$ cat src/rtl/sw_input_debounce.sv
// Switch conditioner: per-bit 2-flop synchroniser, debounce counter, edge
// capture into pending flags and a level interrupt request.
module sw_input_debounce #(
  parameter int N_SW            = 18,
  parameter int DEBOUNCE_CYCLES = 16,
  parameter int CNT_W           = $clog2(DEBOUNCE_CYCLES + 1)
) (
  input  logic              clk_i,
  input  logic              rst_i,
  input  logic [N_SW-1:0]   sw_raw_i,
  input  logic [1:0]        edge_sel_i,
  input  logic [N_SW-1:0]   irq_en_i,
  input  logic              irq_clr_i,
  input  logic [N_SW-1:0]   irq_clr_mask_i,
  output logic [31:0]       io_sw_o,
  output logic [N_SW-1:0]   sw_pending_o,
  output logic              irq_o
);

  localparam int unsigned NB = N_SW;
  localparam logic [CNT_W-1:0] CNT_MAX = CNT_W'(DEBOUNCE_CYCLES - 1);

  logic [N_SW-1:0]  sync1_q;
  logic [N_SW-1:0]  sync2_q;
  logic [N_SW-1:0]  stable_q;
  logic [N_SW-1:0]  pending_q;
  logic [CNT_W-1:0] cnt_q [N_SW];
  logic [N_SW-1:0]  commit;
  logic [N_SW-1:0]  evt;

  // A commit happens when the synchronised value has differed for the full count;
  // the event polarity is judged against the value being committed.
  always_comb begin
    commit = '0;
    evt    = '0;
    for (int unsigned b = 0; b < NB; b++) begin
      if ((sync2_q[b] != stable_q[b]) && (cnt_q[b] == CNT_MAX)) begin
        commit[b] = 1'b1;
        case (edge_sel_i)
          2'b00:   evt[b] = sync2_q[b];
          2'b01:   evt[b] = ~sync2_q[b];
          2'b10:   evt[b] = 1'b1;
          default: evt[b] = 1'b0;
        endcase
      end
    end
  end

  always_ff @(posedge clk_i) begin
    if (rst_i) begin
      sync1_q   <= '0;
      sync2_q   <= '0;
      stable_q  <= '0;
      pending_q <= '0;
      for (int unsigned b = 0; b < NB; b++) cnt_q[b] <= '0;
    end else begin
      sync1_q <= sw_raw_i;
      sync2_q <= sync1_q;
      for (int unsigned b = 0; b < NB; b++) begin
        if (sync2_q[b] == stable_q[b]) begin
          cnt_q[b] <= '0;
        end else if (commit[b]) begin
          stable_q[b] <= sync2_q[b];
          cnt_q[b]    <= '0;
        end else begin
          cnt_q[b] <= cnt_q[b] + 1'b1;
        end
      end
      // OR-ing the event last lets a new edge win over a same-cycle clear.
      pending_q <= (pending_q & ~({N_SW{irq_clr_i}} & irq_clr_mask_i)) | evt;
    end
  end

  assign io_sw_o      = 32'(stable_q);
  assign sw_pending_o = pending_q;
  assign irq_o        = |(pending_q & irq_en_i);

endmodule

$ cat config.mk
export PLATFORM = ihp-sg13g2
export DESIGN_NAME = sw_input_debounce
export DESIGN_NICKNAME = d
export VERILOG_FILES = /design/src/rtl/sw_input_debounce.sv
export SDC_FILE = /design/constraint.sdc
export NUM_CORES = 1
export LEC_CHECK = 0
export BUFFER_PORTS_ARGS = -buffer_cell sg13g2_buf_2
export CAP_MARGIN = 10
export CORE_UTILIZATION = 40
export DETAILED_ROUTE_END_ITERATION = 6
export HOLD_SLACK_MARGIN = 0.08
export SLEW_MARGIN = 20
export SYNTH_ARGS = -nofsm -noshare
export SYNTH_HDL_FRONTEND = slang
export SYNTH_SLANG_ARGS = --single-unit
export TNS_END_PERCENT = 1
$ cat constraint.sdc
create_clock -name clk_i -period 0.8 [get_ports clk_i]
set_input_delay 0.16 -clock clk_i [delete_from_list [all_inputs] [get_ports clk_i]]
set_output_delay 0.16 -clock clk_i [all_outputs]
set_load 0.03 [all_outputs]
; After elaboration in Yosys (flattened, before gate mapping)
; Memory sizes are Yosys's and may differ from the RTL's.
; Cells that the tools add are included.
[totals]
reg_bits = 72
latchBits = 0
ram_bits = 90
mem_bits_ro = 0
output_inout_bits = 51
wordCells = 537
n_memories = 1
[memory_table]
columns = memory, depth, word_bits, rd, rd_ports_with_merged_regs, wr, line
row1 = cnt_q, 18, 5, 18, 0, 18, 27  ; logic [CNT_W-1:0] cnt_q [N_SW];
[op_classes]
add_sub_neg = 18
n_mul = 0
n_div = 0
order_cmp = 0
eq_ne = 56
shifts = 0
mux = 308
bitwise = 95
reduce_logical = 38
[op_table]
columns = operator, n
row1 = two-way mux 5 bit, 54
row2 = two-way mux 1 bit, 236
row3 = "adder 5 x 1 -> 5 bit, second input constant", 18
row4 = "equality test 5 x 4 -> 1 bit, second input constant", 18
row5 = AND 18 bit, 3
row6 = OR 1 bit, 54
row7 = one-hot mux 1 bit (3 select lines), 18
row8 = NOT 1 bit, 36
row9 = AND reduction 2 bit, 18
row10 = equality test 1 bit, 18
row11 = logical AND 1 bit, 18
row12 = != test 1 bit, 18
row13 = NOT 18 bit, 1
row14 = OR 18 bit, 1
row15 = OR reduction 18 bit, 1
row16 = "equality test 2 x 1 -> 1 bit, second input constant", 1
row17 = "equality test 2 bit, second input constant", 1
row18 = logical NOT 2 bit, 1

; Logic depth before layout (Yosys ltp)
; Gate-level depths: netlist of run 1.
; An unclocked memory read counts as a cell.
[logic_depth]
ltp_word = 10
mapped_depth = 5

; Least setup slack after synthesis of run 1
; Ideal clock, no wire load.
[synth_timing]
path_kind = register to output
from = reg pending_q[7], in the netlist sw_pending_o[7]
to = out irq_o
arrival_time_ps = 786
path_slack_ps = -146
stages_incl_launch_ff = 4
cell_sequence = dfrbpq_1 a22oi_1 and4_1 nand4_1
[synth_via]
elab_chain_len = 2
[synth_lines]
columns = item, line
row1 = start: declaration, 26  ; logic [N_SW-1:0] pending_q;
row2 = start signal: assignment, 70  ; pending_q <= (pending_q & ~({N_SW{irq_clr_i}} & irq_clr_mask_i)) | evt;
row3 = AND 18 bit, 76  ; assign irq_o = |(pending_q & irq_en_i);
row4 = OR reduction 18 bit, 76
row5 = end: declaration, 17  ; output logic irq_o
; No other way between the ends.

; Worst setup path in the final report of run 1
[layout_timing]
from = reg pending_q[2], in the netlist sw_pending_o[2]
to = out irq_o
; Same word-level chain as after synthesis.

==> summary.txt, run 1 <==
Drt
  – Wire length per cell: around 22 um
  – Drt first-iter violations: around 190
  – DRC violations left: 0
  – DR vias: 5659
  – Metal4 routed wirelength: 338 um
  – Total Wirelength: approximately 25000 um
  – Number of iterations in the first detailed-routing pass: 4
  – Routed via count divided by cell count: 4.94
  – DRT antenna net count: 0
  – Metal3 wirelength from detailed routing: 9220 um
  – DRT Metal2 WL: about 15000 um

Flow run
  – Number of max-cap violations: 0

Pwr
  – Power density over cell area: 1080 mW/mm^2
  – Internal power: between 15 and 20 mW
  – Pleak: 900 nW
  – VDD IR max: 17.5 mV
  – Register share of total power: 0.544
  – Total power: 20.5 mW
  – Combinational group share of total power: 0.035
  – Clock network fraction of total power: 0.421
  – Power dissipated by switching net loads: 3.00 mW
  – Switching part of the total: 0.147

GRT
  – All-layer global routing usage: 0.0732
  – Global-route wire length before repair: roughly 38000 um
  – Maximum number of pins on one net before global-route repair: 17
  – Antenna violations before repair: 0
  – Global route overflow: 0
  – Via count of the first global-routing pass: 5906

STA
  – Post-route setup slack: -0.620 ns
  – Post-route clock period utilization: 1.78
  – Final hold vios: 0
  – Relative slew slack: 0.891
  – Final worst path period need: 1.42 ns
  – Post-route clock skew: 0.00577 ns
  – Max-slew violations: 0
  – Number of failing setup endpoints in the final timing report: 40
  – Number of max-fanout violations in the final report: 1
  – Max Freq: 0.704 GHz
  – Unrepaired setup endpoints after global routing: true
  – Worst slew pin tran: 0.272 ns

Worst hold path
  – Hold Path Class: in -> reg

Final layout
  – Fraction of layout instances using a drive strength above 1: 0.208
  – Commonest cells after routing, fill and taps aside: 162 x tiehi, 132 x dfrbpq_1, 89 x buf_1
  – Fill count: 1561
  – Antenna Cells: 0
  – Synth-to-layout area growth: 48.6%
  – Share of the core filled with cells in the final layout: 0.612
  – Total number of nets in the final design: 1198
  – Final cell count without fillers: 1145
  – Most common library cell in the layout ignoring fill and taps: tiehi

Synth
  – Unique cell type count in the Yosys netlist: 26
  – Yosys synthesis warning count: 1
  – Proportion of synthesized chip area in sequential cells: 0.620
  – Fraction of synthesized cell area taken by the top area cell type: 0.620
  – Avg Inst Size Synth: 18.8 sq um
  – Number of synthesized register bits: 162
  – Predominant post-synthesis flop cell: dfrbpq_1
  – Largest cells by area after synthesis: dfrbpq_1 62%, nor2b_1 5.0%, nor2_1 4.6%
  – Cell area after technology mapping: 0.0128 sq mm
  – Largest area contributor in the synthesized netlist: dfrbpq_1
  – Gate count after technology mapping: about 680

Clock tree
  – Buffer count from post-CTS setup fixing: 0
  – Total clock buffers created by CTS: 49
  – Clock tree from TritonCTS: done
  – Total clock sinks: 162
  – H-tree depth reported by CTS: 5
  – CTS clock-pin slew for the worst setup and hold paths: 0.03 ns
  – Later-pin clock latency in the skew report: 0.37 ns
  – Number of buffers between clock root and the deepest sink: 3
  – Clk root buf: buf_8

Worst setup path
  – CP Data Required Time: 0.64 ns
  – Most used cell along the critical path: buf_2
  – Kind of cell with the highest combined delay on the critical path: simple AND/OR/NAND/NOR gates
  – Start-to-end type of the worst setup path: reg -> out
  – Startpoint class of the critical path: register
  – Worst-path fanout max: 2
  – Count of buffering cells on the critical path with inverters included: 2
  – Critical-path cell with the highest stage delay: and4_2
  – Largest stage delay on the critical path: about 0.21 ns
  – CP arrival: 1.26 ns
  – Kind of end point of the critical path: output port
  – Cell-by-cell listing of the critical path: a22oi_1 > buf_2 > and4_2 > nand4_1 > buf_2

Placed design
  – Placed Cells: 1052
  – Post-detailed-placement half-perimeter wirelength: 18100 um
  – Buffers on Ports: 95
  – Final GP Congestion: approximately 0.47

Status
  – Failing checks: max-fanout violations, negative setup slack
  – Outcome: complete, but fails checks

Floorplan
  – Total die area: between 0.04 and 0.05 sq mm
  – Number of cell rows: 46
  – Die Height: between 200 and 250 um
  – Area inside the core boundary: 0.0310 sq mm
  – Number of I/O pins: 110
  – # Taps: 0
  – Initial standard-cell utilization of the core: 0.412
  – Die boundary width: 214 um
path summary, 6_finish.rpt:
check,start,endpoint,slack [ns],cells after the start
max,sw_pending_o[2],irq_o,-0.62,5
min,rst_i,stable_q[2],0.10,4
max reg2reg,cnt_q[17][3],sw_pending_o[17],-0.05,3
min reg2reg,sync1_q[6],sync2_q[6],0.26,1
cells in the mapped netlist, drive strengths merged, types with 10 or more instances:
cell type    n
nand3       54
inv         29
or3         16
nand4       10
nand2       43
xnor2       20
nor2        81
buf         32
nor3        10
xor2        37
a21o        10
o21ai       43
dfrbpq     162
a22oi       26
a21oi       19
and4        11
nor2b       70
registers in the layout (all words and copies together), names as in the netlist:
name and cells:
cnt_q 90, stable_q 18, sw_pending_o 18, sync1_q 18, sync2_q 18
timing repair:
item / CTS / global route
cloned: 0 / 0
hold buffers: 36 / 0
setup endpoints to repair: 40 / 85
gates resized for setup: 99 / 36
endpoints found under the hold margin: 36 / 0
pin swaps: 4 / 19
area by class of cell:
class | instances | area, sq um | share of cell area
multi-input combinational | 454 | 4460 | 0.234
inverter | 29 | 160 | 0.00840
clock inverter | 2 | 10.9 | 0.000573
clock buffer | 55 | 1550 | 0.0814
sequential | 162 | 7990 | 0.420
timing repair buffer | 267 | 3570 | 0.188
tie | 176 | 1280 | 0.0672
cells by family after synthesis:
logic type,count (synthesis),share of synthesized area
AND/OR/NAND/NOR,299,0.206
AO/OA/AOI/OAI,98,0.0759
flip-flops,162,0.620
XOR/XNOR,57,0.0647
buffers and inverters,61,0.0323
other,2,0.00113
metal layers:
layer	global-route usage	share of wire
Metal5	0	0
Metal4	0	0.014
Metal3	0.0998	0.37
Metal2	0.204	0.61
power by group through the flow:
stage               Clock [mW]  Combinational [mW]  Sequential, mW
floorplan                    0               0.323            11.2
global placement             0               0.578            11.2
detailed placement           0               0.582            11.2
CTS                       8.77               0.692            11.1
global route              9.14               0.787            11.1
finish                    8.62               0.712            11.1
worst reg2reg max path, stage delays in order (launching register included):
cell and delay, ns:
dfrbpq_1 0.18, nand4_1 0.16, nor4_1 0.22, a21o_1 0.17
per-stage QoR:
| stage | instance area, sq um | hold slack (ns) | setup WS [ns] | TNS, ns |
|---|---|---|---|---|
| finish | 19000 | 0.101 | -0.620 | -3.03 |
| detailed placement | 15900 | 0.248 | -0.346 | -6.51 |
| CTS | 18800 | 0.0844 | -0.663 | -4.25 |
| global route | 19000 | 0.0873 | -0.699 | -5.78 |
| floorplan | 14100 | 0.246 | -0.130 | -0.368 |
| global placement | 15900 | 0.248 | -0.339 | -5.07 |
Note: power is estimated with default switching activity, not from simulation.
==> inputs of run 2 (changes only) <==
clock period = 1.39 ns   (was 0.8 ns; I/O delays follow)
==> run 2 against run 1 <==
Against the previous run: the run still ends with max-fanout violations, negative setup slack unresolved; routed wire length is 11% lower; clock power is 43% lower; count of clock-buffer cells in the layout is 6 lower; utilization is 7.4 points lower; global-route usage is 0.73 points lower; critical path depth is 1 lower; via count is 8.8% lower; die area stayed put; flip-flop and latch count stayed put; total power is 43% lower; largest power group unchanged.
==> summary.txt, run 2 (synthesized netlist as in run 1, its figures left out) <==
STA
  – Number of max-fanout violations in the final report: 1
  – Final hold vios: 0
  – Final worst path period need: 1.50 ns
  – Post-route setup slack: -0.109 ns
  – Max-slew violations: 0
  – Worst slew pin tran: roughly 0.28 ns
  – Post-route clock skew: between 0.006 and 0.007 ns
  – Number of failing setup endpoints in the final timing report: 1
  – Relative slew slack: 0.887
  – Post-route clock period utilization: 1.08
  – Max Freq: 0.667 GHz
  – Unrepaired setup endpoints after global routing: true

Worst setup path
  – R2r startpoint: cnt_q[7][1]
  – CP Data Required Time: 1.11 ns
  – Worst-path fanout max: 2
  – Kind of end point of the critical path: output port
  – CP arrival: 1.22 ns
  – Start-to-end type of the worst setup path: reg -> out
  – Largest stage delay on the critical path: around 0.25 ns
  – Cell-by-cell listing of the critical path: a22oi_1 > and4_2 > nand4_1 > buf_2
  – Flop-to-flop setup slack: roughly 0.43 ns
  – Register-to-Register Path Depth: 3
  – Endpoint of the most critical register-to-register path: sw_pending_o[7]
  – Startpoint class of the critical path: register
  – Critical-path cell with the highest stage delay: and4_2

Clock tree
  – Clk root buf: buf_8
  – Total clock buffers created by CTS: 49
  – H-tree depth reported by CTS: 5
  – Later-pin clock latency in the skew report: 0.37 ns
  – Total clock sinks: 162
  – CTS clock-pin slew for the worst setup and hold paths: about 0.030 ns
  – Clock tree from TritonCTS: done
  – Number of buffers between clock root and the deepest sink: 3

Floorplan
  – Area inside the core boundary: 0.0310 sq mm
  – Number of I/O pins: 110
  – Total die area: around 0.046 sq mm
  – Number of cell rows: 46
  – Die Height: 214 um
  – # Taps: 0
  – Die boundary width: 214 um
  – Initial standard-cell utilization of the core: 0.412

Final layout
  – Synth-to-layout area growth: 30.5%
  – Fill count: 1708
  – Fraction of layout instances using a drive strength above 1: 0.156
  – Flip-flop count of the largest register, all copies and words added: 90
  – Most common library cell in the layout ignoring fill and taps: tiehi
  – Commonest cells after routing, fill and taps aside: 162 x tiehi, 159 x dfrbpq_1, 104 x buf_2
  – Antenna Cells: 0
  – Post-Layout Inst Area: 0.0167 sq mm
  – Register with the most flip-flops: cnt_q
  – Total number of nets in the final design: 1072

Drt
  – Total Wirelength: 22000 um
  – DR vias: 5162
  – DRT antenna net count: 0
  – Routed via count divided by cell count: 5.10
  – Drt first-iter violations: about 170
  – Number of iterations in the first detailed-routing pass: 4
  – DRC violations left: 0
  – Wire length per cell: 21.8 um

Worst hold path
  – Min-Delay Startpoint: irq_clr_mask_i[17]
  – End of the worst hold path: sw_pending_o[17]
  – Hold Path Class: in -> reg
  – Depth of the worst hold-timing path: 3

Pwr
  – Pleak: slightly below 1000 nW
  – Switching part of the total: 0.148
  – Power dissipated by switching net loads: 1.72 mW
  – Power density over cell area: between 600 and 700 mW/mm^2
  – Register share of total power: 0.550
  – Combinational group share of total power: 0.027
  – Internal power: 9.92 mW
  – VDD IR max: 9.12 mV
  – Total power: 11.6 mW
  – Clock network fraction of total power: 0.423

Status
  – Failing checks: max-fanout violations, negative setup slack
  – Outcome: complete, but fails checks

GRT
  – Global-route wire length before repair: ~35000 um
  – Global route overflow: 0
  – All-layer global routing usage: 0.0659
  – Via count of the first global-routing pass: 5414
  – Maximum number of pins on one net before global-route repair: 17
  – Antenna violations before repair: 0

Placed design
  – Buffers on Ports: 95
  – Final GP Congestion: 0.474
  – Placed inst area: 0.0149 sq mm
  – Post-detailed-placement half-perimeter wirelength: around 17000 um

Flow run
  – Number of max-cap violations: 0
-- run 2: cell count changes in the layout (fill, tap and decap cells not counted), moves of 14 or more --
| cell | before | now |
|---|---|---|
| buf_1 | 89 | 19 |
| buf_8 | 69 | 33 |
| dfrbpq_1 | 132 | 159 |
| dfrbpq_2 | 30 | 3 |
| buf_2 | 86 | 104 |
| dlygate4sd3_1 | 36 | 18 |
| buf_4 | 14 | 0 |
-- run 2: worst max path at each step --
stage / from / end / slack, ns / cells past startpoint
2_1_floorplan: irq_en_i[7] / irq_o / 0.31 / 3
3_3_place_gp: irq_en_i[4] / irq_o / 0.07 / 5
3_5_place_dp: irq_en_i[4] / irq_o / 0.07 / 5
4_1_cts: sw_pending_o[2] / irq_o / -0.16 / 4
5_1_grt: sw_pending_o[15] / irq_o / -0.23 / 4
6_report: sw_pending_o[4] / irq_o / -0.11 / 4
-- run 2: layer usage --
metal,vias up,global-route usage,routed length (um)
Metal2,2218,0.172,13000
Metal5,-,0,0
Metal4,0,0,298
Metal3,41,0.0987,8740
Metal1,2903,-,-
-- run 2: critical path, delay by kind of cell (launching register included) --
family / cells / cell delay [ns]
flip-flops: 1 / 0.18
AO/OA/AOI/OAI: 1 / 0.19
buffers and inverters: 1 / 0.14
AND/OR/NAND/NOR: 2 / 0.35
-- run 2: final cells by class --
class | count | area, sq um | area share
Inverter | 29 | 160 | 0.00956
Sequential cell | 162 | 7940 | 0.476
Timing Repair Buffer | 141 | 1380 | 0.0824
Clock inverter | 2 | 10.9 | 0.000652
Multi-Input combinational cell | 454 | 4430 | 0.265
Clock buffer | 49 | 1500 | 0.0901
Tie cell | 176 | 1280 | 0.0765
-- run 2: stage by stage --
| step | TNS [ns] | util | setup WS [ns] | hold slack, ns | std cells |
|---|---|---|---|---|---|
| 6_report | -0.109 | 0.538 | -0.109 | 0.130 | 1013 |
| 5_1_grt | -0.226 | 0.538 | -0.226 | 0.110 | 1013 |
| 4_1_cts | -0.163 | 0.538 | -0.163 | 0.103 | 1013 |
| 3_5_place_dp | 0 | 0.479 | 0.0655 | 0.249 | 943 |
| 3_3_place_gp | 0 | 0.479 | 0.0661 | 0.247 | 943 |
| 2_1_floorplan | 0 | - | 0.309 | 0.246 | 853 |
-- run 2: timing repair --
item                                    in CTS  in global routing
resized for setup                            3                  1
pin swaps                                    3                  3
endpoints found under the hold margin       18                  0
setup buffers                                1                  0
hold buffers                                18                  0
endpoints found under the setup margin       1                  1
-- run 2: power by group through the flow --
stage / Clock [mW] / Combinational, mW / Sequential (mW)
4_1_cts: 5.00 / 0.309 / 6.40
6_report: 4.92 / 0.315 / 6.41
3_5_place_dp: 0 / 0.277 / 6.46
3_3_place_gp: 0 / 0.275 / 6.46
2_1_floorplan: 0 / 0.186 / 6.45
5_1_grt: 5.22 / 0.354 / 6.41
==> inputs of run 3 (changes only) <==
CTS_BUF_LIST = sg13g2_buf_4 sg13g2_buf_8   (was default)
==> run 3 against run 2 <==
Against the previous run: the run still ends with max-fanout violations, negative setup slack unresolved; count of clock-buffer cells in the layout unchanged; sequential power hardly changed; register-to-register slack is essentially flat; routed wire length fell by 0.39%; cell count down 1.8%; non-clock buffer count fell by 18.
==> summary.txt, run 3 (synthesized netlist as in run 1, its figures left out) <==
Status
  – Outcome: complete, but fails checks
  – Failing checks: max-fanout violations, negative setup slack

STA
  – Number of failing setup endpoints in the final timing report: 1
  – Final worst path period need: around 1.4 ns
  – Sum of negative setup slack: -0.0187 ns
  – Relative slew slack: 0.887
  – Post-route clock skew: 0.00545 ns
  – Worst slew pin tran: 0.283 ns
  – Unrepaired setup endpoints after global routing: true
  – Post-route clock period utilization: 1.01
  – Post-route setup slack: -0.0187 ns
  – Number of max-fanout violations in the final report: 1
  – Final hold vios: 0
  – Max Freq: 0.710 GHz
  – Max-slew violations: 0

GRT
  – Via count of the first global-routing pass: ~5400
  – Maximum number of pins on one net before global-route repair: 17
  – All-layer global routing usage: 0.0655
  – Antenna violations before repair: 0
  – Global-route wire length before repair: 34200 um
  – Global route overflow: 0

Clock tree
  – Total clock sinks: 162
  – Clock tree from TritonCTS: done
  – Clk root buf: buf_8
  – Number of buffers between clock root and the deepest sink: 3
  – H-tree depth reported by CTS: 5
  – Later-pin clock latency in the skew report: 0.30 ns
  – Total clock buffers created by CTS: 49
  – CTS clock-pin slew for the worst setup and hold paths: 0.03 ns

Floorplan
  – Die boundary width: 214 um
  – Number of I/O pins: 110
  – Number of cell rows: 46
  – Initial standard-cell utilization of the core: 0.412
  – Total die area: 0.0457 sq mm
  – # Taps: 0
  – Die Height: 214 um
  – Area inside the core boundary: 0.0310 sq mm

Worst hold path
  – Hold Path Class: in -> reg

Drt
  – DRT Metal2 WL: ~13000 um
  – DR vias: 5096
  – Metal4 routed wirelength: roughly 220 um
  – DRC violations left: 0
  – Drt first-iter violations: 156
  – Wire length per cell: between 20 and 25 um
  – Routed via count divided by cell count: 5.12
  – Total Wirelength: 22000 um
  – DRT antenna net count: 0
  – Metal3 wirelength from detailed routing: around 9000 um
  – Number of iterations in the first detailed-routing pass: 4

Worst setup path
  – Cell-by-cell listing of the critical path: a22oi_1 > and4_2 > nand4_1 > buf_2
  – Startpoint class of the critical path: register
  – CP arrival: 1.13 ns
  – Kind of cell with the highest combined delay on the critical path: simple AND/OR/NAND/NOR gates
  – CP Data Required Time: 1.11 ns
  – Count of buffering cells on the critical path with inverters included: 1
  – Kind of end point of the critical path: output port
  – Largest stage delay on the critical path: approximately 0.24 ns
  – Critical-path cell with the highest stage delay: and4_2
  – Worst-path fanout max: 2
  – Start-to-end type of the worst setup path: reg -> out
  – Flop-to-flop setup slack: 0.42 ns

Placed design
  – Placed inst area: 0.0149 sq mm
  – Post-detailed-placement half-perimeter wirelength: around 17000 um
  – Buffers on Ports: 95
  – Final GP Congestion: 0.474
  – Worst Setup Slack post-DPL: ~0.066 ns

Pwr
  – VDD IR max: 9.13 mV
  – Pleak: a little over 1000 nW
  – Power density over cell area: ~660 mW/mm^2

Final layout
  – Antenna Cells: 0
  – Fraction of layout instances using a drive strength above 1: 0.160
  – Register with the most flip-flops: cnt_q
  – Synth-to-layout area growth: 25.5%
  – Post-Layout Inst Area: 0.0161 sq mm
  – Flip-flop count of the largest register, all copies and words added: 90
  – Total number of nets in the final design: 1054
  – Most common library cell in the layout ignoring fill and taps: tiehi
  – Commonest cells after routing, fill and taps aside: 162 x tiehi, 158 x dfrbpq_1, 104 x buf_2
  – Share of the core filled with cells in the final layout: 0.517

Flow run
  – Number of max-cap violations: 0
-- run 3: cell types whose count changed in the layout (fill, tap and decap cells not counted), sizes merged --
cell	before	now
dlygate4sd3	18	0
-- run 3: report_power, final --
group | internal (mW) | switching [mW]
Clock | 2.58 | 1.36
Combinational | 0.103 | 0.181
Sequential | 6.38 | 0.0243
-- run 3: area by class of cell --
| cell class | count | area (sq um) |
|---|---|---|
| clock buffer | 49 | 1160 |
| clock inverter | 2 | 10.9 |
| fill | 1752 | 15000 |
| inverter | 29 | 160 |
| multi-input combinational | 454 | 4430 |
| sequential | 162 | 7940 |
| tie | 176 | 1280 |
| timing repair buffer | 123 | 1080 |
-- run 3: metrics by stage --
stage / power, mW / instances / hold WS, ns
after floorplan: 6.63 / 853 / 0.246
after global placement: 6.73 / 943 / 0.247
after detailed placement: 6.73 / 943 / 0.249
after CTS: 10.7 / 995 / 0.104
after global routing: 11.0 / 995 / 0.0888
final: 10.6 / 995 / 0.128
-- run 3: worst reg2reg max path: stages, from the launching register on --
cell	delay, ns
dfrbpq_1	0.23
nand4_1	0.26
or3_1	0.20
o21ai_1	0.13
-- run 3: repair_timing --
action                     CTS  global route
hold buffers                 0             0
pin swaps                    2             4
hold endpoints to repair     0             0
setup buffers                1             0
setup endpoints to repair    1             1
gates resized for setup      2             3
-- run 3: final timing paths --
kind,startpoint,to,depth (start not counted)
setup / recovery,sw_pending_o[4],irq_o,4
hold / removal,sw_raw_i[0],sync1_q[0],2
setup reg to reg,cnt_q[7][0],sw_pending_o[7],3
hold reg to reg,sync1_q[13],sync2_q[13],1
-- run 3: routing by layer --
metal / part of all wire / up-vias / global-route usage
Metal1: - / 2864 / -
Metal2: 0.59 / 2195 / 0.169
Metal3: 0.40 / 37 / 0.0992
Metal4: 0.010 / 0 / 0.000675
Metal5: 0 / - / 0
